This design was run with modified .lib files in place of the original ASAP7 PDK's. Gate delays, capacitances and power were changed (see the excerpt below), so these are not the results of the original ASAP7. The PDK's .lef, .gds and wire RC files are unchanged.

$ cat src/rtl/alu_arbiter.sv
// alu_arbiter -- two-requester round-robin front end for a shared 32-bit ALU.
//
// Each requester presents an operation (valid, in1, in2, op). One request is
// accepted at a time. The result is registered and held for the owner until
// that owner consumes it with rsp<N>_ready. Only then can the next request be
// accepted. Contended cycles alternate between the two requesters.
//
// Ports
//   clk, rst_n               clock, synchronous active-low reset
//   req<N>_valid/_ready      request handshake (ready is combinational in IDLE)
//   req<N>_in1/_in2/_op      operands and opcode (010 add, 110 sub, else 0)
//   rsp<N>_valid/_ready      response handshake for requester N
//   rsp_out, rsp_zero        registered result, and a flag for result == 0
//   grant_cnt0/1             per-requester accept counters, saturating
//
// CNT_W sets the counter width. The default of 16 gives the architectural
// 16'hFFFF saturation point.

// Saturating accept counter, one instance per requester.
module alu_arb_cnt #(
  parameter int CNT_W = 16
) (
  input  logic             clk,
  input  logic             rst_n,
  input  logic             inc,
  output logic [CNT_W-1:0] cnt
);

  logic [CNT_W-1:0] cnt_q, cnt_d;

  always_comb begin
    cnt_d = cnt_q;
    // Stop at all-ones rather than wrapping back to zero.
    if (inc && (cnt_q != '1)) cnt_d = cnt_q + 1'b1;
  end

  always_ff @(posedge clk) begin
    if (!rst_n) cnt_q <= '0;
    else        cnt_q <= cnt_d;
  end

  assign cnt = cnt_q;

endmodule

module alu_arbiter #(
  parameter int CNT_W = 16
) (
  input  logic             clk,
  input  logic             rst_n,
  // requester 0
  input  logic             req0_valid,
  output logic             req0_ready,
  input  logic [31:0]      req0_in1,
  input  logic [31:0]      req0_in2,
  input  logic [2:0]       req0_op,
  output logic             rsp0_valid,
  input  logic             rsp0_ready,
  // requester 1
  input  logic             req1_valid,
  output logic             req1_ready,
  input  logic [31:0]      req1_in1,
  input  logic [31:0]      req1_in2,
  input  logic [2:0]       req1_op,
  output logic             rsp1_valid,
  input  logic             rsp1_ready,
  // shared response data
  output logic [31:0]      rsp_out,
  output logic             rsp_zero,
  // statistics
  output logic [CNT_W-1:0] grant_cnt0,
  output logic [CNT_W-1:0] grant_cnt1
);

  localparam int NUM_REQ = 2;
  localparam int DATA_W  = 32;

  localparam logic [2:0] OP_ADD = 3'b010;
  localparam logic [2:0] OP_SUB = 3'b110;

  typedef enum logic {
    IDLE = 1'b0,  // no response pending, arbitration active
    RESP = 1'b1   // one result held for its owner
  } state_t;

  typedef struct packed {
    logic [2:0]        op;
    logic [DATA_W-1:0] in2;
    logic [DATA_W-1:0] in1;
  } alu_req_t;

  // Gather the per-requester ports into arrays so the logic below is
  // indexed by requester rather than duplicated.
  alu_req_t [NUM_REQ-1:0]              req;
  logic     [NUM_REQ-1:0]              req_vld;
  logic     [NUM_REQ-1:0]              gnt;
  logic     [NUM_REQ-1:0]              rsp_rdy;
  logic     [NUM_REQ-1:0]              rsp_vld;
  logic     [NUM_REQ-1:0][CNT_W-1:0]   grant_cnt;

  assign req[0]  = alu_req_t'{op: req0_op, in2: req0_in2, in1: req0_in1};
  assign req[1]  = alu_req_t'{op: req1_op, in2: req1_in2, in1: req1_in1};
  assign req_vld = {req1_valid, req0_valid};
  assign rsp_rdy = {rsp1_ready, rsp0_ready};

  // State
  state_t            state_q, state_d;
  logic              last_grant_q, last_grant_d;  // index of the last winner
  logic              owner_q, owner_d;            // index owning the held result
  logic [DATA_W-1:0] rsp_out_q, rsp_out_d;
  logic              rsp_zero_q, rsp_zero_d;

  // ALU: add and sub wrap modulo 2^32; any other opcode yields zero.
  function automatic logic [DATA_W-1:0] alu_eval(input alu_req_t r);
    case (r.op)
      OP_ADD:  return r.in1 + r.in2;
      OP_SUB:  return r.in1 - r.in2;
      default: return '0;
    endcase
  endfunction

  // Arbitration. Grants happen only in IDLE and never while reset is held.
  // A lone valid wins outright. When both are valid, the one that did not
  // win last time is chosen. The grant vector is the ready vector.
  always_comb begin
    gnt = '0;
    if (rst_n && (state_q == IDLE)) begin
      if (req_vld == 2'b11) gnt = last_grant_q ? 2'b01 : 2'b10;
      else                  gnt = req_vld;
    end
  end

  logic              sel;
  alu_req_t          acc_req;
  logic [DATA_W-1:0] alu_res;

  assign sel     = gnt[1];
  assign acc_req = req[sel];
  assign alu_res = alu_eval(acc_req);

  // Next-state / datapath
  always_comb begin
    state_d      = state_q;
    last_grant_d = last_grant_q;
    owner_d      = owner_q;
    rsp_out_d    = rsp_out_q;
    rsp_zero_d   = rsp_zero_q;
    case (state_q)
      IDLE: begin
        // Operands are captured only here, so earlier changes on a waiting
        // requester are never seen.
        if (|gnt) begin
          state_d      = RESP;
          last_grant_d = sel;
          owner_d      = sel;
          rsp_out_d    = alu_res;
          rsp_zero_d   = (alu_res == '0);
        end
      end
      RESP: begin
        // Only the owner's ready matters. Readies stay low in this state,
        // so nothing new is accepted on the consume cycle.
        if (rsp_rdy[owner_q]) state_d = IDLE;
      end
      default: state_d = IDLE;
    endcase
  end

  always_ff @(posedge clk) begin
    if (!rst_n) begin
      state_q      <= IDLE;
      last_grant_q <= 1'b1;   // req0 wins the first contended cycle
      owner_q      <= 1'b0;
      rsp_out_q    <= '0;
      rsp_zero_q   <= 1'b1;
    end else begin
      state_q      <= state_d;
      last_grant_q <= last_grant_d;
      owner_q      <= owner_d;
      rsp_out_q    <= rsp_out_d;
      rsp_zero_q   <= rsp_zero_d;
    end
  end

  // Per-requester response valid and accept counter.
  for (genvar i = 0; i < NUM_REQ; i++) begin : g_req
    assign rsp_vld[i] = (state_q == RESP) && (owner_q == 1'(i));

    alu_arb_cnt #(.CNT_W(CNT_W)) u_cnt (
      .clk   (clk),
      .rst_n (rst_n),
      .inc   (gnt[i]),
      .cnt   (grant_cnt[i])
    );
  end

  assign req0_ready = gnt[0];
  assign req1_ready = gnt[1];
  assign rsp0_valid = rsp_vld[0];
  assign rsp1_valid = rsp_vld[1];
  assign rsp_out    = rsp_out_q;
  assign rsp_zero   = rsp_zero_q;
  assign grant_cnt0 = grant_cnt[0];
  assign grant_cnt1 = grant_cnt[1];

endmodule

$ cat config.mk
export PLATFORM = asap7
export DESIGN_NAME = alu_arbiter
export DESIGN_NICKNAME = d
export VERILOG_FILES = /design/src/rtl/alu_arbiter.sv
export SDC_FILE = /design/constraint.sdc
export NUM_CORES = 1
export LEC_CHECK = 0
export BC_NLDM_LIB_FILES = /design/modified/asap7sc7p5t_AO_RVT_FF_nldm_211120.lib /design/modified/asap7sc7p5t_INVBUF_RVT_FF_nldm_220122.lib /design/modified/asap7sc7p5t_OA_RVT_FF_nldm_211120.lib /design/modified/asap7sc7p5t_SIMPLE_RVT_FF_nldm_211120.lib /design/modified/asap7sc7p5t_SEQ_RVT_FF_nldm_220123.lib
export BUFFER_PORTS_ARGS = -buffer_cell BUFx2_ASAP7_75t_R
export CAP_MARGIN = 20
export CORE_MARGIN = 1
export CORE_UTILIZATION = 53
export CORNER = BC
export CTS_BUF_LIST = BUFx4_ASAP7_75t_R BUFx8_ASAP7_75t_R BUFx16f_ASAP7_75t_R
export DETAILED_ROUTE_END_ITERATION = 10
export PLACE_DENSITY = 0.83
export SLEW_MARGIN = 25
export SYNTH_ARGS = -nofsm -noshare
export SYNTH_HDL_FRONTEND = slang
export SYNTH_SLANG_ARGS = --single-unit
$ cat constraint.sdc
# times in ps, capacitances in fF
create_clock -name clk -period 1015 [get_ports clk]
set_input_delay 203 -clock clk [delete_from_list [all_inputs] [get_ports clk]]
set_output_delay 203 -clock clk [all_outputs]
set_load 1 [all_outputs]
$ cat asap7_excerpts/config.mk
# Some lines of asap7/config.mk
# The design's config.mk overrides what is set with ?=.
export DONT_USE_CELLS          = *x1p*_ASAP7* *xp*_ASAP7*
export DONT_USE_CELLS          += SDF* ICG*
export PLACE_DENSITY ?= 0.60
export MIN_ROUTING_LAYER       ?= M2
export MIN_CLK_ROUTING_LAYER   ?= M4
export MAX_ROUTING_LAYER       ?= M7
$ cat asap7_excerpts/tech.lef
# Some lines of asap7/lef/asap7_tech_1x_201209.lef
LAYER M2
  TYPE ROUTING ;
  DIRECTION HORIZONTAL ;
  WIDTH 0.018 ;
  PITCH 0.045 0.036 ;
END M2
LAYER M3
  TYPE ROUTING ;
  DIRECTION VERTICAL ;
  PITCH 0.036 ;
  WIDTH 0.018 ;
END M3
LAYER M4
  TYPE ROUTING ;
  DIRECTION HORIZONTAL ;
  PITCH 0.048 ;
  WIDTH 0.024 ;
END M4
LAYER M5
  TYPE ROUTING ;
  DIRECTION VERTICAL ;
  PITCH 0.048 ;
  WIDTH 0.024 ;
END M5
LAYER M6
  TYPE ROUTING ;
  DIRECTION HORIZONTAL ;
  PITCH 0.064 ;
  WIDTH 0.032 ;
END M6
LAYER M7
  TYPE ROUTING ;
  DIRECTION VERTICAL ;
  PITCH 0.064 ;
  WIDTH 0.032 ;
  TYPE ROUTING ;
  DIRECTION VERTICAL ;
END M7
# Some lines of asap7/lef/asap7sc7p5t_28_R_1x_220121a.lef
SITE asap7sc7p5t
  CLASS CORE ;
  SIZE 0.054 BY 0.270 ;
END asap7sc7p5t
$ cat asap7_excerpts/setRC.tcl
# Some lines of asap7/setRC.tcl
# kohm/um and fF/um, for estimates until the routed wires are extracted.
set_layer_rc -layer M2 -resistance 4.62311E-02 -capacitance 1.84542E-01
set_layer_rc -layer M3 -resistance 3.63251E-02 -capacitance 1.53955E-01
set_layer_rc -layer M4 -resistance 2.03083E-02 -capacitance 1.89434E-01
set_layer_rc -layer M5 -resistance 1.93005E-02 -capacitance 1.71593E-01
set_layer_rc -layer M6 -resistance 1.18619E-02 -capacitance 1.76146E-01
set_layer_rc -layer M7 -resistance 1.25311E-02 -capacitance 1.47030E-01
set_wire_rc -signal -resistance 3.23151E-02 -capacitance 1.73323E-01
set_wire_rc -clock -resistance 5.13971E-02 -capacitance 1.44549E-01
$ cat asap7_excerpts/modified/cells.lib
/* modified .lib (not the original values) */
/* Excerpt of the modified library that the flow read. It holds, for a selection of cell families,
   the type with the most total area after synthesis (run 1). Some cells of the worst setup path
   after synthesis (run 1) are included. Some of that path's arcs have their delay table, with only
   the index points near the path's slews and loads. Where several tables fit an arc's edges, the
   slowest sets its delay; tables that set no delay on this path are left out. The other tables are
   samples, cut to their first index points. All files have the units and conditions of the first.
   Everything else is left out. */
/* /design/modified/asap7sc7p5t_AO_RVT_FF_nldm_211120.lib (modified) */
library (asap7sc7p5t_AO_RVT_FF_nldm_211120) {
  delay_model : table_lookup;
  capacitive_load_unit (1,ff);
  leakage_power_unit : "1pW";
  time_unit : "1ps";
  voltage_unit : "1V";
  nom_voltage : 0.77;
  lu_table_template (delay_template_7x7_x1) {
    variable_1 : input_net_transition;
    variable_2 : total_output_net_capacitance;
  }
  power_lut_template (power_template_7x7_x1) {
    variable_1 : input_transition_time;
    variable_2 : total_output_net_capacitance;
  }
  cell (AO21x1_ASAP7_75t_R) {
    area : 0.08748;
    leakage_power () {
      value : 62.3315;
    }
    pin (Y) {
      direction : output;
      function : "(A1 * A2) + (B)";
      internal_power () {
        related_pin : "B";
        when : "(!A1 * !A2)";
        rise_power (power_template_7x7_x1) {
          index_1 ("5, 10");
          index_2 ("0.72, 1.44, 2.88");
          values ( \
            "0.198055, 0.207373, 0.215453", \
            "0.188545, 0.196212, 0.204576" \
          );
        }
      }
    }
    pin (A1) {
      direction : input;
      capacitance : 0.465006;
      rise_capacitance : 0.465006;
      fall_capacitance : 0.458698;
    }
    pin (A2) {
      direction : input;
      capacitance : 0.47563;
      rise_capacitance : 0.47563;
      fall_capacitance : 0.475501;
    }
    pin (B) {
      direction : input;
      capacitance : 0.475847;
      rise_capacitance : 0.470113;
      fall_capacitance : 0.475847;
    }
  }
  cell (AO31x2_ASAP7_75t_R) {
    area : 0.23328;
    pin (Y) {
      direction : output;
      function : "(A1 * A2 * A3) + (B)";
      timing () {
        related_pin : "A2";
        timing_sense : positive_unate;
        timing_type : combinational;
        cell_rise (delay_template_7x7_x1) {
          index_1 ("5, 10, 20, 40");
          index_2 ("1.44, 2.88");
          values ( \
            "20.6579, 24.0027", \
            "21.9501, 25.2944", \
            "24.4421, 27.8324", \
            "28.0893, 31.4974" \
          );
        }
      }
    }
    pin (A1) {
      direction : input;
      capacitance : 0.927458;
      rise_capacitance : 0.91518;
      fall_capacitance : 0.927458;
    }
    pin (A2) {
      direction : input;
      capacitance : 0.868252;
      rise_capacitance : 0.868252;
      fall_capacitance : 0.867022;
    }
    pin (A3) {
      direction : input;
      capacitance : 0.8607;
      rise_capacitance : 0.8607;
      fall_capacitance : 0.859523;
    }
    pin (B) {
      direction : input;
      capacitance : 0.746978;
      rise_capacitance : 0.746978;
      fall_capacitance : 0.746468;
    }
  }
}
/* /design/modified/asap7sc7p5t_INVBUF_RVT_FF_nldm_220122.lib (modified) */
library (asap7sc7p5t_INVBUF_RVT_FF_nldm_211120) {
  lu_table_template (delay_template_7x7_x1) {
    variable_1 : input_net_transition;
    variable_2 : total_output_net_capacitance;
  }
  cell (BUFx2_ASAP7_75t_R) {
    area : 0.0729;
    leakage_power () {
      value : 46.0987;
    }
    pin (Y) {
      direction : output;
      function : "A";
    }
    pin (A) {
      direction : input;
      capacitance : 0.461634;
      rise_capacitance : 0.461634;
      fall_capacitance : 0.461365;
    }
  }
  cell (BUFx6f_ASAP7_75t_R) {
    area : 0.1458;
    pin (Y) {
      direction : output;
      function : "A";
      timing () {
        related_pin : "A";
        timing_sense : positive_unate;
        timing_type : combinational;
        cell_rise (delay_template_7x7_x1) {
          index_1 ("5, 10, 20");
          index_2 ("5.76, 11.52, 23.04");
          values ( \
            "17.9008, 21.984, 29.4833", \
            "20.079, 24.1266, 31.6229", \
            "23.6301, 27.6953, 35.2371" \
          );
        }
      }
    }
    pin (A) {
      direction : input;
      capacitance : 1.06653;
      rise_capacitance : 1.06653;
      fall_capacitance : 1.0637;
    }
  }
  cell (INVx1_ASAP7_75t_R) {
    area : 0.04374;
    leakage_power () {
      value : 32.6162;
    }
    pin (Y) {
      direction : output;
      function : "!A";
      timing () {
        related_pin : "A";
        timing_sense : negative_unate;
        timing_type : combinational;
        cell_rise (delay_template_7x7_x1) {
          index_1 ("5, 10");
          index_2 ("0.72, 1.44, 2.88");
          values ( \
            "7.97949, 11.0136, 16.9548", \
            "10.2503, 13.5972, 19.5117" \
          );
        }
      }
    }
    pin (A) {
      direction : input;
      capacitance : 0.540136;
      rise_capacitance : 0.540106;
      fall_capacitance : 0.540136;
    }
  }
}
/* /design/modified/asap7sc7p5t_OA_RVT_FF_nldm_211120.lib (modified) */
library (asap7sc7p5t_OA_RVT_FF_nldm_211120) {
  lu_table_template (delay_template_7x7_x1) {
    variable_1 : input_net_transition;
    variable_2 : total_output_net_capacitance;
  }
  power_lut_template (power_template_7x7_x1) {
    variable_1 : input_transition_time;
    variable_2 : total_output_net_capacitance;
  }
  cell (OA211x2_ASAP7_75t_R) {
    area : 0.11664;
    leakage_power () {
      value : 72.5142;
    }
    pin (Y) {
      direction : output;
      function : "(A1 * B * C) + (A2 * B * C)";
      timing () {
        related_pin : "A2";
        timing_sense : positive_unate;
        timing_type : combinational;
        cell_rise (delay_template_7x7_x1) {
          index_1 ("5, 10, 20");
          index_2 ("1.44, 2.88");
          values ( \
            "20.9913, 24.216", \
            "22.3253, 25.5008", \
            "25.4693, 28.6232" \
          );
        }
      }
      internal_power () {
        related_pin : "C";
        when : "(!A1 * A2 * B)";
        rise_power (power_template_7x7_x1) {
          index_1 ("5, 10, 20");
          index_2 ("1.44, 2.88");
          values ( \
            "0.435368, 0.446749", \
            "0.43133, 0.442327", \
            "0.426319, 0.435609" \
          );
        }
      }
    }
    pin (A1) {
      direction : input;
      capacitance : 0.481638;
      rise_capacitance : 0.477609;
      fall_capacitance : 0.481638;
    }
    pin (A2) {
      direction : input;
      capacitance : 0.507673;
      rise_capacitance : 0.50736;
      fall_capacitance : 0.507673;
    }
    pin (B) {
      direction : input;
      capacitance : 0.388945;
      rise_capacitance : 0.388945;
      fall_capacitance : 0.382959;
    }
    pin (C) {
      direction : input;
      capacitance : 0.398062;
      rise_capacitance : 0.398062;
      fall_capacitance : 0.390836;
    }
  }
}
/* /design/modified/asap7sc7p5t_SIMPLE_RVT_FF_nldm_211120.lib (modified) */
library (asap7sc7p5t_SIMPLE_RVT_FF_nldm_250407) {
  lu_table_template (delay_template_7x7) {
    variable_1 : input_net_transition;
    variable_2 : total_output_net_capacitance;
  }
  cell (AND2x2_ASAP7_75t_R) {
    area : 0.08748;
    cell_leakage_power : 53.9198;
    leakage_power () {
      value : 53.9198;
    }
    pin (Y) {
      direction : output;
      function : "(A * B)";
    }
    pin (A) {
      direction : input;
      capacitance : 0.588148;
      rise_capacitance : 0.588148;
      fall_capacitance : 0.576405;
    }
    pin (B) {
      direction : input;
      capacitance : 0.600091;
      rise_capacitance : 0.599185;
      fall_capacitance : 0.600091;
    }
  }
  cell (AND5x1_ASAP7_75t_R) {
    area : 0.11664;
    pin (Y) {
      direction : output;
      function : "(A * B * C * D * E)";
      timing () {
        related_pin : "E";
        timing_sense : positive_unate;
        timing_type : combinational;
        cell_rise (delay_template_7x7) {
          index_1 ("5, 10, 20");
          index_2 ("5.76, 11.52, 23.04");
          values ( \
            "45.4207, 62.1294, 94.1261", \
            "46.0921, 62.7992, 94.8035", \
            "47.1548, 63.8611, 95.8708" \
          );
        }
      }
    }
    pin (A) {
      direction : input;
      capacitance : 0.588412;
      rise_capacitance : 0.586471;
      fall_capacitance : 0.588412;
    }
    pin (B) {
      direction : input;
      capacitance : 0.541881;
      rise_capacitance : 0.541881;
      fall_capacitance : 0.531344;
    }
    pin (C) {
      direction : input;
      capacitance : 0.540411;
      rise_capacitance : 0.540411;
      fall_capacitance : 0.528936;
    }
    pin (D) {
      direction : input;
      capacitance : 0.540076;
      rise_capacitance : 0.540076;
      fall_capacitance : 0.527972;
    }
    pin (E) {
      direction : input;
      capacitance : 0.582821;
      rise_capacitance : 0.582821;
      fall_capacitance : 0.569813;
    }
  }
  cell (FAx1_ASAP7_75t_R) {
    area : 0.20412;
    pin (CON) {
      direction : output;
      function : "(!A * !B) + (!A * !CI) + (!B * !CI)";
      timing () {
        related_pin : "A";
        timing_sense : negative_unate;
        timing_type : combinational;
        when : "(!B * CI)";
        cell_fall (delay_template_7x7) {
          index_1 ("5, 10, 20, 40");
          index_2 ("0.72, 1.44, 2.88, 5.76");
          values ( \
            "17.6074, 22.2578, 31.4562, 49.74", \
            "19.3228, 23.9855, 33.2019, 51.5073", \
            "22.2504, 27.1507, 36.3756, 54.7106", \
            "26.4815, 32.0472, 42.1877, 60.9141" \
          );
        }
      }
    }
    pin (SN) {
      direction : output;
      function : "(A * B * !CI) + (A * !B * CI) + (!A * B * CI) + (!A * !B * !CI)";
    }
    pin (A) {
      direction : input;
      capacitance : 1.98198;
      rise_capacitance : 1.98198;
      fall_capacitance : 1.98016;
    }
    pin (B) {
      direction : input;
      capacitance : 2.17472;
      rise_capacitance : 2.17155;
      fall_capacitance : 2.17472;
    }
    pin (CI) {
      direction : input;
      capacitance : 1.60175;
      rise_capacitance : 1.59957;
      fall_capacitance : 1.60175;
    }
  }
  cell (MAJx2_ASAP7_75t_R) {
    area : 0.13122;
    cell_leakage_power : 75.4583;
    leakage_power () {
      value : 75.4583;
    }
    pin (Y) {
      direction : output;
      function : "(A * B) + (A * C) + (B * C)";
    }
    pin (A) {
      direction : input;
      capacitance : 0.640286;
      rise_capacitance : 0.640286;
      fall_capacitance : 0.63999;
    }
    pin (B) {
      direction : input;
      capacitance : 1.21318;
      rise_capacitance : 1.20246;
      fall_capacitance : 1.21318;
    }
    pin (C) {
      direction : input;
      capacitance : 1.04475;
      rise_capacitance : 1.04227;
      fall_capacitance : 1.04475;
    }
  }
  cell (NAND2x1_ASAP7_75t_R) {
    area : 0.08748;
    cell_leakage_power : 70.8321;
    leakage_power () {
      value : 70.8321;
    }
    pin (Y) {
      direction : output;
      function : "(!A) + (!B)";
      timing () {
        related_pin : "A";
        timing_sense : negative_unate;
        timing_type : combinational;
        cell_rise (delay_template_7x7) {
          index_1 ("20, 40, 80");
          index_2 ("0.72, 1.44");
          values ( \
            "22.4986, 26.8843", \
            "30.1813, 35.8179", \
            "41.4076, 48.801" \
          );
        }
      }
    }
    pin (A) {
      direction : input;
      capacitance : 1.10056;
      rise_capacitance : 1.10056;
      fall_capacitance : 1.06622;
    }
    pin (B) {
      direction : input;
      capacitance : 1.10216;
      rise_capacitance : 1.10052;
      fall_capacitance : 1.10216;
    }
  }
  cell (NOR2x1_ASAP7_75t_R) {
    area : 0.08748;
    cell_leakage_power : 24.3126;
    leakage_power () {
      value : 24.3126;
    }
    pin (Y) {
      direction : output;
      function : "(!A * !B)";
    }
    pin (A) {
      direction : input;
      capacitance : 1.12212;
      rise_capacitance : 1.08433;
      fall_capacitance : 1.12212;
    }
    pin (B) {
      direction : input;
      capacitance : 1.13732;
      rise_capacitance : 1.13732;
      fall_capacitance : 1.1353;
    }
  }
  cell (NOR3x1_ASAP7_75t_R) {
    area : 0.16038;
    pin (Y) {
      direction : output;
      function : "(!A * !B * !C)";
      timing () {
        related_pin : "C";
        timing_sense : negative_unate;
        timing_type : combinational;
        cell_fall (delay_template_7x7) {
          index_1 ("20, 40, 80, 160");
          index_2 ("0.72, 1.44");
          values ( \
            "19.341, 22.1526", \
            "25.3251, 28.8973", \
            "33.6262, 38.199", \
            "45.3891, 51.2183" \
          );
        }
      }
    }
    pin (A) {
      direction : input;
      capacitance : 1.47829;
      rise_capacitance : 1.47829;
      fall_capacitance : 1.47344;
    }
    pin (B) {
      direction : input;
      capacitance : 1.43838;
      rise_capacitance : 1.38764;
      fall_capacitance : 1.43838;
    }
    pin (C) {
      direction : input;
      capacitance : 1.39792;
      rise_capacitance : 1.34165;
      fall_capacitance : 1.39792;
    }
  }
  cell (OR2x2_ASAP7_75t_R) {
    area : 0.08748;
    pin (Y) {
      direction : output;
      function : "(A) + (B)";
      timing () {
        related_pin : "A";
        timing_sense : positive_unate;
        timing_type : combinational;
        cell_rise (delay_template_7x7) {
          index_1 ("20, 40, 80");
          index_2 ("1.44, 2.88, 5.76");
          values ( \
            "27.991, 31.4912, 37.6729", \
            "34.342, 37.9114, 44.177", \
            "42.8192, 46.5786, 52.9182" \
          );
        }
      }
    }
    pin (A) {
      direction : input;
      capacitance : 0.516707;
      rise_capacitance : 0.50536;
      fall_capacitance : 0.516707;
    }
    pin (B) {
      direction : input;
      capacitance : 0.514838;
      rise_capacitance : 0.514838;
      fall_capacitance : 0.514324;
    }
  }
  cell (OR3x1_ASAP7_75t_R) {
    area : 0.08748;
    cell_leakage_power : 74.9909;
    leakage_power () {
      value : 74.9909;
    }
    pin (Y) {
      direction : output;
      function : "(A) + (B) + (C)";
    }
    pin (A) {
      direction : input;
      capacitance : 0.588326;
      rise_capacitance : 0.588326;
      fall_capacitance : 0.58722;
    }
    pin (B) {
      direction : input;
      capacitance : 0.551868;
      rise_capacitance : 0.541314;
      fall_capacitance : 0.551868;
    }
    pin (C) {
      direction : input;
      capacitance : 0.581641;
      rise_capacitance : 0.569847;
      fall_capacitance : 0.581641;
    }
  }
  cell (XNOR2x2_ASAP7_75t_R) {
    area : 0.16038;
    cell_leakage_power : 166.714;
    leakage_power () {
      value : 166.714;
    }
    pin (Y) {
      direction : output;
      function : "(A * B) + (!A * !B)";
      timing () {
        related_pin : "B";
        timing_sense : non_unate;
        timing_type : combinational;
        cell_rise (delay_template_7x7) {
          index_1 ("10, 20");
          index_2 ("1.44, 2.88");
          values ( \
            "30.4472, 33.6197", \
            "34.1352, 37.3058" \
          );
        }
      }
    }
    pin (A) {
      direction : input;
      capacitance : 0.779213;
      rise_capacitance : 0.774598;
      fall_capacitance : 0.779213;
    }
    pin (B) {
      direction : input;
      capacitance : 0.730325;
      rise_capacitance : 0.730325;
      fall_capacitance : 0.661116;
    }
  }
}
/* /design/modified/asap7sc7p5t_SEQ_RVT_FF_nldm_220123.lib (modified) */
library (asap7sc7p5t_SEQ_RVT_FF_nldm_220123) {
  lu_table_template (delay_template_7x7) {
    variable_1 : input_net_transition;
    variable_2 : total_output_net_capacitance;
  }
  power_lut_template (passive_power_template_7x1) {
    variable_1 : input_transition_time;
  }
  cell (DFFHQNx1_ASAP7_75t_R) {
    area : 0.2916;
    leakage_power () {
      value : 138.642;
    }
    pin (QN) {
      direction : output;
      function : "IQN";
      timing () {
        related_pin : "CLK";
        timing_sense : non_unate;
        timing_type : rising_edge;
        cell_rise (delay_template_7x7) {
          index_1 ("5, 10, 20");
          index_2 ("0.72, 1.44, 2.88");
          values ( \
            "33.4174, 36.7153, 42.1076", \
            "34.9745, 38.2331, 43.6315", \
            "37.5128, 40.8128, 46.204" \
          );
        }
      }
    }
    pin (CLK) {
      direction : input;
      capacitance : 0.443708;
      rise_capacitance : 0.439832;
      fall_capacitance : 0.443708;
      internal_power () {
        when : "(!D * !QN)";
        fall_power (passive_power_template_7x1) {
          index_1 ("5, 10, 20");
          values ( \
            "1.11681, 1.10779, 1.09977" \
          );
        }
      }
    }
    pin (D) {
      direction : input;
      capacitance : 0.528147;
      rise_capacitance : 0.528147;
      fall_capacitance : 0.526368;
    }
    ff (IQN,IQNN) {
      clocked_on : "CLK";
      next_state : "!D";
    }
  }
}
The following results are with the modified .lib, not the original.
Word level (Yosys, flattened, before mapping)
Cells that the tools add are included.

word-level totals
  bits in registers = 68
  latch bits = 0
  output and inout bits = 69
  memory bits (writable) = 0
  memories kept = 0
  input bits = 140
  memory bits (read-only) = 0

cells by class
  eq/ne operators = 5
  bitwise operators = 2
  reductions and logical operators = 8
  add/sub/neg operators = 4
  $mul = 0
  multiplexer cells = 11
  shifts and indexed selects = 0
  magnitude comparators = 2
  div/mod/pow operators = 0

operator list
  kind                                                 number
  two-way mux 67 bit                                   2
  case mux 32 bit (2 select lines)                     1
  adder 16 x 1 -> 16 bit, second input constant        2
  adder 32 bit                                         1
  logical NOT 32 bit                                   1
  != test 16 bit, second input constant                2
  subtractor 32 bit                                    1
  two-way mux 2 bit                                    3
  logical AND 1 bit                                    5
  < comparator 1 x 2 -> 1 bit, second input constant   2
  two-way mux 1 bit                                    4
  equality test 3 x 2 -> 1 bit, second input constant  1
  equality test 3 bit, second input constant           1
  equality test 2 bit, second input constant           1
  inverter 1 bit                                       2
  case mux 1 bit (2 select lines)                      1
  AND reduction 2 bit                                  1
  OR reduction 2 bit                                   1

Logic depth before layout (Yosys ltp)
Gate-level depths: netlist (run 1).

  depth in word-level cells = 8
  mapped depth = 21
  gate-level depth less buffers = 17

Cells and area by module
Synthesis (run 1) repeated with hierarchy kept, for this count alone.

unflattened totals
  cell total of the unflattened synthesis = 1354
  area, all modules = 152.580 sq um

by module, submodules not included
  module       cells an instance  times used  area an instance (sq um)
  alu_arbiter  1160               1           127.590
  alu_arb_cnt  97                 2           12.495

Worst setup path after synthesis (run 1)
OpenSTA, ideal clock, no wires.

  path kind = input to register
  start = in rst_n
  end = reg rsp_zero_q (netlist: rsp_zero)
  buffers on the path = 5
  slack = 229.3 ps
  stages = 21
  setup time = 15.2 ps
  arrival = 770.4 ps
  data required time = 999.8 ps
  path through = BUFx6f > NAND3x2 > AO21x1 > BUFx6f > BUFx3 > BUFx3 > BUFx2 > AOI21x1 > OR2x2 > FAx1 > NAND2x1 > NOR3x1 > OA31x2 > AO32x1 > AO21x1 > AO211x2 > AO221x1 > XNOR2x2 > OA211x2 > AND5x1 > AO31x2

between the ends
  longest elaborated chain between the ends = 7

RTL lines
  what                                                   RTL line  text
  start, declared                                        50        input logic rst_n,
  logical AND 1 bit                                      127       if (rst_n && (state_q == IDLE)) begin
  two-way mux 2 bit                                      127
  two-way mux 67 bit (implied by the code) (2 in a row)  138       assign acc_req = req[sel];
  subtractor 32 bit, or another cell as far along        117       OP_SUB: return r.in1 - r.in2;
  case mux 32 bit (2 select lines)                       115       case (r.op)
  logical NOT 32 bit                                     157       rsp_zero_d = (alu_res == '0);
  end signal, assigned                                   181       rsp_zero_q <= rsp_zero_d;
  end, declared                                          111       logic rsp_zero_q, rsp_zero_d;

Several ways; a longest one is shown, not always the timed one. The select of a mux whose other input is x is not followed.
A chain may end at the register's enable or synchronous reset.

Final worst setup path (run 1)
  start = in req1_valid
  end = reg rsp_zero_q (netlist: rsp_zero)

between the ends
  longest elaborated chain between the ends = 8

RTL lines
  what                                                   RTL line  text
  start, declared                                        60        input logic req1_valid,
  equality test 2 bit                                    128       if (req_vld == 2'b11) gnt = last_grant_q ? 2'b01 : 2'b10;
  two-way mux 2 bit (*)                                  128
  two-way mux 2 bit (*)                                  127
  two-way mux 67 bit (implied by the code) (2 in a row)  138
  subtractor 32 bit, or another cell as far along        117
  case mux 32 bit (2 select lines)                       115
  logical NOT 32 bit                                     157

Mark *: on every way between the ends. The rest lies on a longest branch, timed or not. The select of a mux whose other input is x is not followed.

Use of the excerpt's cells after synthesis (run 1)
cells by type
  cell type                      number  area (sq um)
  DFFHQNx1                       68      19.829
  AO21x1                         104     9.098
  OA211x2                        65      7.582
  AND2x2                         86      7.523
  OR3x1                          72      6.299
  XNOR2x2                        39      6.255
  NOR2x1                         52      4.549
  NAND2x1                        50      4.374
  BUFx2                          58      4.228
  INVx1                          93      4.068
  OR2x2                          40      3.499
  AO31x2                         11      2.566
  MAJx2                          19      2.493
  NOR3x1                         8       1.283
  AND5x1                         10      1.166
  BUFx6f                         3       0.437
  FAx1                           1       0.204
  types not in the excerpt (28)  389     47.604
  all cells                      1168    133.057

Slew, load and delay along the worst setup path after synthesis (run 1)
OpenSTA, ideal clock, no wires.

start of the path
  path kind = input to register
  input arrival = 203.0 ps

arcs
  cell type  pins    edge in and out  input slew (ps)  output load (fF)  arc delay (ps)
  BUFx6f     A->Y    rise->rise       0.0              6.94              16.6
  NAND3x2    B->Y    rise->fall       14.3             1.67              15.4
  AO21x1     B->Y    fall->fall       21.0             1.06              25.4
  BUFx6f     A->Y    fall->fall       11.9             8.54              23.5
  BUFx3      A->Y    fall->fall       14.9             5.27              26.6
  BUFx3      A->Y    fall->fall       16.8             6.33              28.8
  BUFx2      A->Y    fall->fall       19.2             6.56              34.6
  AOI21x1    B->Y    fall->rise       26.9             1.36              19.5
  OR2x2      A->Y    rise->rise       23.6             1.98              30.5
  FAx1       A->CON  rise->fall       14.5             2.23              30.5
  NAND2x1    A->Y    fall->rise       54.1             1.34              39.6
  NOR3x1     C->Y    rise->fall       42.9             0.87              26.7
  OA31x2     A2->Y   fall->fall       27.9             1.05              23.0
  AO32x1     A3->Y   fall->fall       9.6              1.63              34.0
  AO21x1     A1->Y   fall->fall       17.1             3.66              33.6
  AO211x2    A1->Y   fall->fall       27.5             2.29              28.6
  AO221x1    B1->Y   fall->fall       13.2             0.66              27.3
  XNOR2x2    B->Y    fall->rise       11.2             1.08              30.1
  OA211x2    A2->Y   rise->rise       11.2             0.58              20.8
  AND5x1     E->Y    rise->rise       8.7              0.87              31.7
  AO31x2     A2->Y   rise->rise       13.8             0.53              20.8

end of the path
  arrival = 770.4 ps
  data required time = 999.8 ps
  slack = 229.3 ps

The following results are with the modified .lib, not the original.
==> metrics.md, run 1 <==
| Metric | Value |
|---|---|
| Status | finished, final reports clean |
| GR Overflow Total | 0 |
| Final Hold Fails | 0 |
| Slowest stage cell, crit path | OR5x1 |
| Setup WS pre-CTS | 113 ps |
| Routed wire length per instance | 2.21 um |
| Slew Viols, Final | 0 |
| CP Class | input port to flop |
| Fin nets | 1463 |
| Max stage delay on crit path | 102 ps |
| Clk sinks | 68 |
| Synth Cell Area | 133 um^2 |
| Setup Skew | 3.91 ps |
| PnR Total Power | 540 uW |
| CTS tree | built |
| Unrepaired setup endpoints after global routing | false |
| I/O Pins | 209 |
| Ys Warns | 1 |
| Pre-antenna DRT Iters | 4 |
| Design area | 148 um^2 |
| Post-synth top flop | DFFHQNx1 |
| CP Cell Sequence | BUFx2, NAND3x2, AO21x2, BUFx6f, AOI21x1, OR5x1, OA21x2, XNOR2x2, XOR2x2, AND4x1, AND5x1, OA31x2, XNOR2x2, OR2x2, AND5x1, AO31x2 |
| Setup bufs post-CTS | 0 |
| Final setup fails | 0 |
| Site row count | 58 |
| Cell Area, Placed | 147 um^2 |
| Die outline area | 318 um^2 |
| Largest net degree at the start of global routing | 110 |
| Fraction of registers with async set/reset | 0% |
| Longest Clk Path Bufs | 2 |
| Worst Path Arrival | 906 ps |
| LEAKAGE | 0.0778 uW |
| Synthesized area per cell | 0.114 um^2 |
| MaxCap Viol Count | 0 |
| Post-cts sizing count | 0 |
| Seq. cell area | 19.8 um^2 |
| Die X | 17.8 um |
| N_diodes | 0 |
| Fraction of layout cells with a size suffix above 1 | 45.3% |
| Slew headroom | 29.5% |
| Vias in the first global route | 10589 |
| Crit. End Element | flop |
| Worst vdd rail ir drop | 1.96 mV |
| Setup TNS | 0 ps |
| Final setup margin | 164 ps |
| H-Tree Depth | 3 |
| Synth unique cells | 45 |
| Core region area | 247 um^2 |
| Final Critical Period | 851 ps |
| #FFs+latches synth | 68 |
| Fmax | 1170 MHz |
| Area Growth Syn to Fin | 11.5% |
| Die H | 17.8 um |
| First-pass GRT wire length | 5.04 mm |
| DRC Markers | 0 |
| Gr usage total | 11.7% |
| Worst-Margin Slew | 226 ps |
| Critical Path RT | 1070 ps |
| Most common library cell in the layout ignoring fill and taps | BUFx2 |
| Pwr Density | 3640 nW/um^2 |
| Clock Latency Late Sink | 64 ps |
| HPWL after detailed placement | 2.61 mm |
| Register area share after synthesis | 14.9% |
| Routed vias/inst | 8.14 |
| Period utilization | 83.9% |
| CP Max Fanout | 109 |
| Synthesized instance count | 1168 |
| CTS clk-pin slew, worst paths | 21 ps |
| Routability cong. | 0.582 |
| Mapped Nets | 1309 |
| Hold_ws | 40.0 ps |
| Root Driver | BUFx4 |
| ANT nets after route | 0 |
| Multi-input gate area | 103 um^2 |
| Total CTS buffers | 9 |
| Vias | 11752 |
| CP startpoint kind | input port |
| Port bufs | 208 |
| Iteration-0 DRC Markers | 359 |
| Initial core utilization | 53.9% |
| FILL cells | 1374 |
| Hold buffers post-CTS | 0 |
| Drt total wl | 3.19 mm |
| Most frequent cells in the layout | BUFx2 (208), AO21x1 (103), INVx1 (93), AND2x2 (86), OR3x1 (72) |
| Hold WC Path Type | flop to flop |
==> per-stage QoR <==
stage	util, %	instances
2_1_floorplan	-	1168
3_3_place_gp	59.2	1425
3_5_place_dp	59.4	1427
4_1_cts	60.1	1443
5_1_grt	60.1	1443
6_report	60.1	1443
==> cell type report <==
class / instances / area share, %
clock inverter: 4 / 0.197
sequential: 68 / 13.4
clock buffer: 12 / 0.973
tap: 116 / 2.28
timing repair buffer: 217 / 10.9
multi-input combinational: 932 / 69.5
inverter: 94 / 2.80
==> final timing paths <==
check | to | slack, ps | start | cells past startpoint
setup / recovery | rsp_zero$_SDFFE_PN1P_ | 164 | req1_valid | 16
hold / removal | g_req[1].u_cnt.cnt[15]$_SDFFE_PN0P_ | 40 | g_req[1].u_cnt.cnt[15]$_SDFFE_PN0P_ | 1
setup reg to reg | rsp_zero$_SDFFE_PN1P_ | 208 | last_grant_q$_SDFFE_PN1P_ | 16
hold reg to reg | g_req[1].u_cnt.cnt[15]$_SDFFE_PN0P_ | 40 | g_req[1].u_cnt.cnt[15]$_SDFFE_PN0P_ | 1
==> Yosys cell counts (5+ instances only) <==
master      n  area (um^2)
XOR2x2     28         4.49
BUFx2      58         4.23
OR4x1      42         4.29
DFFHQNx1   68         19.8
OA31x2     12         2.62
AOI211x1   18         3.15
AO221x1     6        0.875
NOR2x1     52         4.55
AND4x1     31         3.16
OR5x1       8        0.933
OAI22x1     5        0.729
AO32x1      9         1.05
NOR3x1      8         1.28
AO31x2     11         2.57
OR2x2      40         3.50
XNOR2x2    39         6.25
OR3x1      72         6.30
AO211x2    12         2.80
AND3x1     68         5.95
AOI21x1    56         6.53
INVx1      93         4.07
NAND3x1     5        0.802
OA211x2    65         7.58
OA21x2     44         4.49
AND2x2     86         7.52
AND5x1     10         1.17
BUFx3       9        0.787
OAI21x1    17         1.98
MAJx2      19         2.49
AO21x1    104         9.10
NAND2x1    50         4.37
==> per-layer routing <==
metal	vias up	wire, um	GRT usage (%)
M1	4558	-	-
M2	6190	1220	29.7
M3	903	1440	22.1
M4	99	454	3.13
M5	2	74	1.98
M6	0	3	0
M7	-	0	0
==> flip-flops by register name, indices dropped and copies added (netlist names) <==
signal	cells
g_req.u_cnt.cnt	32
rsp_out	32
last_grant_q	1
owner_q	1
rsp_zero	1
state_q	1
==> cell families after synthesis <==
| logic type | share of synthesized area (%) |
|---|---|
| buf+inv | 7.68 |
| flops | 14.9 |
| compound gates | 33.8 |
| xor+xnor | 8.34 |
| fa+ha+maj | 2.03 |
| simple gates | 33.3 |
==> critical path, delay by kind of cell <==
kind	cells	cell delay, ps
AND/OR/NAND/NOR	6	270
XOR/XNOR	3	110
AO/OA/AOI/OAI	5	194
buffers and inverters	2	73
==> report_power, final <==
part           internal (uW)  switching (uW)
clock network           59.0            31.6
registers                161            3.61
logic                    177             108
Note: power is estimated with default switching activity, not from simulation.
==> inputs of run 2 (changes only) <==
--- a/config.mk
+++ b/config.mk
@@ -9,11 +9,11 @@
 export BUFFER_PORTS_ARGS = -buffer_cell BUFx2_ASAP7_75t_R
 export CAP_MARGIN = 20
 export CORE_MARGIN = 1
-export CORE_UTILIZATION = 53
+export CORE_UTILIZATION = 52
 export CORNER = BC
 export CTS_BUF_LIST = BUFx4_ASAP7_75t_R BUFx8_ASAP7_75t_R BUFx16f_ASAP7_75t_R
 export DETAILED_ROUTE_END_ITERATION = 10
-export PLACE_DENSITY = 0.83
+export PLACE_DENSITY = 0.85
 export SLEW_MARGIN = 25
 export SYNTH_ARGS = -nofsm -noshare
 export SYNTH_HDL_FRONTEND = slang
==> constraint.sdc (replaced) <==
# times in ps, capacitances in fF
create_clock -name clk -period 769 [get_ports clk]
set_input_delay 153.8 -clock clk [delete_from_list [all_inputs] [get_ports clk]]
set_output_delay 153.8 -clock clk [all_outputs]
set_load 1 [all_outputs]
The following results are with the modified .lib, not the original.
==> run 2 against run 1 <==
Against the previous run:
- sequential power is 31% higher
- clock skew is 0.65 ps lower
- sequential cell count unchanged
- non-clock buffer count is 13 higher
- register-to-register slack worse by 91 ps
- clock power grew 53%
- wire length increased by 0.22%
- first-iteration DRC count decreased by 31%
- cell area is 0.93% higher
- global-route usage is 0.14 points lower
==> metrics.md, run 2 (synthesis results as in run 1) <==
| Metric | Value |
|---|---|
| Status | finished, final reports clean |
| CTS tree | built |
| I/O Pins | 209 (unchanged) |
| Longest Clk Path Bufs | 2 (unchanged) |
| Hold buffers post-CTS | 0 (unchanged) |
| Worst-Margin Slew | 226 ps (+0.0540 ps) |
| MaxCap Viol Count | 0 (unchanged) |
| Drt total wl | 3.20 mm (+0.22%) |
| Crit. End Element | flop |
| R2R cell count | 16 (unchanged) |
| Vias in the first global route | 10529 (-0.57%) |
| Initial core utilization | 53.3% (-0.55 points) |
| Pre-antenna DRT Iters | 4 (unchanged) |
| Final setup fails | 0 (unchanged) |
| ANT nets after route | 0 (unchanged) |
| M3 wire length | 1.42 mm (-1.4%) |
| Worst Path Arrival | 731 ps (-175 ps) |
| N_diodes | 0 (unchanged) |
| M2 wire length | 1.22 mm (-0.16%) |
| Unrepaired setup endpoints after global routing | false |
| Worst vdd rail ir drop | 4.32 mV (+120%) |
| Critical Path RT | 820 ps (-250 ps) |
| HPWL after detailed placement | 2.65 mm (+1.6%) |
| Post-cts sizing count | 0 (unchanged) |
| CTS clk-pin slew, worst paths | 21 ps (about the same) |
| Fmax | 1470 MHz |
| Hold WC Path Type | flop to flop |
| Routed wire length per instance | 2.20 um (-0.68%) |
| GR Overflow Total | 0 (unchanged) |
| Core region area | 249 um^2 (+1.0%) |
| Most common library cell in the layout ignoring fill and taps | BUFx2 |
| Site row count | 58 (unchanged) |
| Iteration-0 DRC Markers | 247 (-31%) |
| Routed M4 length | 477 um (+5.1%) |
| Cell Area, Placed | 148 um^2 (+0.78%) |
| Die X | 18.0 um (+0.85%) |
| CP startpoint kind | input port |
| Gr usage total | 11.5% (-0.14 points) |
| Setup TNS | 0 ps (unchanged) |
| Clk sinks | 68 (unchanged) |
| Most frequent cells in the layout | BUFx2 (208), AO21x1 (103), INVx1 (93), AND2x2 (86), OR3x1 (72) |
| Reg2reg end | rsp_out[27]$_SDFFE_PN0P_ |
| Setup bufs post-CTS | 0 (unchanged) |
| FILL cells | 1382 (+0.58%) |
| Area Growth Syn to Fin | 12.5% |
| First-pass GRT wire length | 5.02 mm (-0.38%) |
| H-Tree Depth | 3 (unchanged) |
| LEAKAGE | 0.0786 uW (+1.0%) |
| Placed cells | 1440 (+0.91%) |
| R2R setup slack | 117 ps (-91 ps) |
| Setup Skew | 3.26 ps (-0.649 ps) |
| Final Critical Period | 680 ps |
| Crit path to | rsp_out[29]$_SDFFE_PN0P_ |
| Fraction of layout cells with a size suffix above 1 | 45.8% (+0.53 points) |
| Fin nets | 1476 (+0.89%) |
| Die H | 18.0 um (+0.85%) |
| Routability cong. | 0.563 (-3.2%) |
| Routed vias/inst | 7.99 (-1.9%) |
| CP Class | input port to flop |
| Period utilization | 88.5% |
| Vias | 11630 (-1.0%) |
| Slew headroom | 29.4% (about the same) |
| Pwr Density | 4900 nW/um^2 (+35%) |
| CP Max Fanout | 42 (-61%) |
| Reg2Reg Launch Point | last_grant_q$_SDFFE_PN1P_ |
| DRC Markers | 0 (unchanged) |
| Root Driver | BUFx4 |
| Design area | 150 um^2 (+0.93%) |
| CP startpoint | req1_valid |
| Non-filler instance count after layout | 1456 (+0.90%) |
| Port bufs | 208 (unchanged) |
| Largest net degree at the start of global routing | 53 (-52%) |
| Hold_ws | 39.5 ps (-0.451 ps) |
| Slew Viols, Final | 0 (unchanged) |
| Total CTS buffers | 9 (unchanged) |
| Clock Latency Late Sink | 63 ps (about the same) |
| Final Hold Fails | 0 (unchanged) |
| Die outline area | 324 um^2 (+1.7%) |
| PnR Total Power | 734 uW (+36%) |
## run 2: cell types whose count changed in the layout (fill, tap and decap cells not counted), sizes merged
| cell | before | now |
|---|---|---|
| INV | 98 | 97 |
| BUF | 229 | 243 |
## run 2: worst max-delay path: stages
cell      delay (ps)
BUFx2             22
NAND3x2           35
AO21x2            33
BUFx6f            39
BUFx6f            37
AO21x2            29
AND3x1            40
BUFx3             32
OR3x1             26
AO32x1            29
AND4x1            26
OR2x2             23
AO221x1           36
AO211x2           44
AOI211x1          25
OR4x1             48
AO21x1            26
AOI21x1           11
## run 2: power by group
| part | switching, uW | total, uW | internal, uW |
|---|---|---|---|
| Combinational | 145 | 379 | 234 |
| Sequential | 3.15 | 216 | 213 |
| Clock | 42.3 | 139 | 96.4 |
| Total | 191 | 734 | 543 |
## run 2: final cells by class
cell class                 instances  area, um^2  area share [%]
sequential                        68        19.8            13.2
inverter                          94        4.16            2.78
tap                              116        3.38            2.26
clock inverter                     3       0.219           0.146
multi-input combinational        932         103            68.9
clock buffer                      13        1.76            1.18
timing repair buffer             230        17.3            11.5
## run 2: through the flow
step	setup slack (ps)	util, %
final	88.7	60.0
after global routing	80.1	60.0
after CTS	101	60.0
after detailed placement	30.6	59.2
after global placement	38.2	59.2
after floorplan	32.5	-
## run 2: how the worst min path moves through the flow
stage	to	slack [ps]	cells after the start	start
2_1_floorplan	g_req[1].u_cnt.cnt[15]$_SDFFE_PN0P_	37	1	g_req[1].u_cnt.cnt[15]$_SDFFE_PN0P_
3_3_place_gp	g_req[1].u_cnt.cnt[15]$_SDFFE_PN0P_	39	1	g_req[1].u_cnt.cnt[15]$_SDFFE_PN0P_
3_5_place_dp	g_req[1].u_cnt.cnt[15]$_SDFFE_PN0P_	39	1	g_req[1].u_cnt.cnt[15]$_SDFFE_PN0P_
4_1_cts	g_req[1].u_cnt.cnt[15]$_SDFFE_PN0P_	40	1	g_req[1].u_cnt.cnt[15]$_SDFFE_PN0P_
5_1_grt	g_req[1].u_cnt.cnt[15]$_SDFFE_PN0P_	41	1	g_req[1].u_cnt.cnt[15]$_SDFFE_PN0P_
6_report	g_req[1].u_cnt.cnt[15]$_SDFFE_PN0P_	40	1	g_req[1].u_cnt.cnt[15]$_SDFFE_PN0P_
## run 2: routing by layer
layer / vias up / track usage [%] / share of wire (%)
M4: 100 / 3.23 / 15
M3: 869 / 21.3 / 44
M1: 4583 / - / -
M5: 0 / 2.35 / 2.7
M7: - / 0 / 0
M6: 0 / 0 / 0
M2: 6078 / 29.5 / 38
==> inputs of run 3 (changes only) <==
==> constraint.sdc (replaced) <==
# times in ps, capacitances in fF
create_clock -name clk -period 769 [get_ports clk]
set_input_delay 192.25 -clock clk [delete_from_list [all_inputs] [get_ports clk]]
set_output_delay 192.25 -clock clk [all_outputs]
set_load 1 [all_outputs]
The following results are with the modified .lib, not the original.
==> run 3 against run 2 <==
Against the previous run:
- worst hold slack gained 1.9 ps
- global-route usage increased by 0.10 points
- sequential cell count unchanged
- largest power group unchanged
- sequential power hardly changed
- worst setup slack got worse by 13 ps
- register-to-register slack gained 24 ps
- largest cell class unchanged
==> metrics.md, run 3 (synthesis results as in run 1) <==
| Metric | Value |
|---|---|
| Clk sinks | 68 (unchanged) |
| R2R setup slack | 141 ps (+24 ps) |
| MaxCap Viol Count | 0 (unchanged) |
| GR Overflow Total | 0 (unchanged) |
| Clock Latency Late Sink | 63 ps (about the same) |
| Initial core utilization | 53.3% (unchanged) |
| Critical Path RT | 823 ps (+3 ps) |
| Worst-Margin Slew | 138 ps (-87.9 ps) |
| Status | finished, final reports clean |
| Reg2Reg Launch Point | last_grant_q$_SDFFE_PN1P_ |
| R2R cell count | 16 (unchanged) |
| Die X | 18.0 um (unchanged) |
| Worst path bufs/invs | 3 (-1) |
| Worst Path Arrival | 748 ps (+16 ps) |
| Routed vias/inst | 7.94 (-0.55%) |
| Routed wire length per instance | 2.15 um (-2.2%) |
| CTS tree | built |
| Hold path depth | 1 (unchanged) |
| CP startpoint kind | input port |
| Worst Hold End | g_req[1].u_cnt.cnt[15]$_SDFFE_PN0P_ |
| Hold buffers post-CTS | 0 (unchanged) |
| Period utilization | 90.2% (+1.7 points) |
| Total CTS buffers | 9 (unchanged) |
| LEAKAGE | 0.0804 uW (+2.2%) |
| CTS clk-pin slew, worst paths | 19 ps (-2 ps) |
| Unrepaired setup endpoints after global routing | false |
| Die H | 18.0 um (unchanged) |
| Most frequent cells in the layout | BUFx2 (208), AO21x1 (103), INVx1 (93), AND2x2 (86), OR3x1 (72) |
| Area Growth Syn to Fin | 15.0% |
| Gr usage total | 11.6% (+0.10 points) |
| H-Tree Depth | 3 (unchanged) |
| Slew Viols, Final | 0 (unchanged) |
| Setup bufs post-CTS | 0 (unchanged) |
| Iteration-0 DRC Markers | 257 (+4.0%) |
| DRC Markers | 0 (unchanged) |
| Fin nets | 1513 (+2.5%) |
| I/O Pins | 209 (unchanged) |
| Worst path top cell family by delay | compound AO/OA/AOI/OAI gates |
| Pwr Density | 4870 nW/um^2 (-0.53%) |
| HPWL after detailed placement | 2.71 mm (+2.3%) |
| N_diodes | 0 (unchanged) |
| Reg2reg end | rsp_zero$_SDFFE_PN1P_ |
| ANT nets after route | 0 (unchanged) |
| Drt total wl | 3.21 mm (+0.25%) |
| Largest net degree at the start of global routing | 53 (unchanged) |
| Port bufs | 208 (unchanged) |
| Slew headroom | 56.9% (+27 points) |
| Fmax | 1440 MHz (-1.9%) |
| Core region area | 249 um^2 (unchanged) |
| Routability cong. | 0.566 (+0.48%) |
| Vias in the first global route | 10670 (+1.3%) |
| Fraction of layout cells with a size suffix above 1 | 47.3% (+1.5 points) |
| Final Hold Fails | 0 (unchanged) |
| CP Max Fanout | 26 (-38%) |
| Die outline area | 324 um^2 (unchanged) |
| Post-cts sizing count | 0 (unchanged) |
| First-pass GRT wire length | 5.08 mm (+1.2%) |
| Root Driver | BUFx4 |
| Pre-antenna DRT Iters | 4 (unchanged) |
| CP Cell Sequence | BUFx2, NAND3x2, AO21x2, INVx4, BUFx6f, AOI21x1, OR2x2, FAx1, NAND2x1, NOR3x1, OA31x2, AO32x1, AO21x1, AO211x2, XNOR2x2, AO21x1, AND5x1, AND5x1, AO31x2 |
| Site row count | 58 (unchanged) |
| Worst vdd rail ir drop | 2.50 mV (-42%) |
| Crit. End Element | flop |
| PnR Total Power | 746 uW (+1.7%) |
| Setup TNS | 0 ps (unchanged) |
| Most common library cell in the layout ignoring fill and taps | BUFx2 |
| Vias | 11860 (+2.0%) |
| Slowest stage cell, crit path | AO21x2 |
| Hold_sp | g_req[1].u_cnt.cnt[15]$_SDFFE_PN0P_ |
| Hold WC Path Type | flop to flop |
| CP Class | input port to flop |
| Max stage delay on crit path | 40 ps (-7 ps) |
| Final setup fails | 0 (unchanged) |
| Setup Skew | 2.91 ps (-0.352 ps) |
| Longest Clk Path Bufs | 2 (unchanged) |
| Final Critical Period | 694 ps (+13.2 ps) |
[run 3: cell count changes in the layout (fill, tap and decap cells not counted), sizes merged]
cell | before | now
INV | 97 | 95
BUF | 243 | 282
[run 3: metrics by stage]
stage	hold slack (ps)	utilization, %	worst slack [ps]	instances	cell area [um^2]
after floorplan	37.3	-	0.412	1168	133
after global routing	42.6	61.3	57.8	1493	153
after global placement	39.4	60.6	12.8	1477	151
after detailed placement	40.4	60.6	4.47	1477	151
final	41.4	61.3	75.5	1493	153
after CTS	40.9	61.3	74.8	1493	153
[run 3: layout make-up]
class / instances / area [um^2]
inverter: 94 / 4.16
multi-input combinational: 932 / 103
fill: 1348 / 96.5
tap: 116 / 3.38
clock inverter: 1 / 0.0729
timing repair buffer: 267 / 20.7
sequential: 68 / 19.8
clock buffer: 15 / 1.75
[run 3: how the worst max path moves through the flow]
stage,startpoint,endpoint,slack (ps),cells past startpoint
after global placement,req1_valid,rsp_zero$_SDFFE_PN1P_,13,19
after CTS,req1_valid,rsp_zero$_SDFFE_PN1P_,75,19
after global routing,req1_valid,rsp_zero$_SDFFE_PN1P_,58,19
final,req1_valid,rsp_zero$_SDFFE_PN1P_,75,19
after detailed placement,req1_valid,rsp_zero$_SDFFE_PN1P_,4,19
after floorplan,rst_n,rsp_zero$_SDFFE_PN1P_,0.4,21
[run 3: metal layers]
layer  global-route usage (%)  share of wire (%)  vias up  wire length (um)
M6                          0                  0        0                 0
M7                          0                  0        -                 0
M3                       22.2                 45      920              1450
M1                          -                  -     4656                 -
M2                       29.1                 38     6192              1220
M5                       1.81                2.1        0                68
M4                       3.54                 15       92               471
[run 3: report_power, final]
part           switching (uW)  leakage, uW  total [uW]  internal, uW
Combinational             147       0.0694         400           253
Clock                    39.2     0.000775         130          90.6
Sequential               3.16       0.0102         216           213
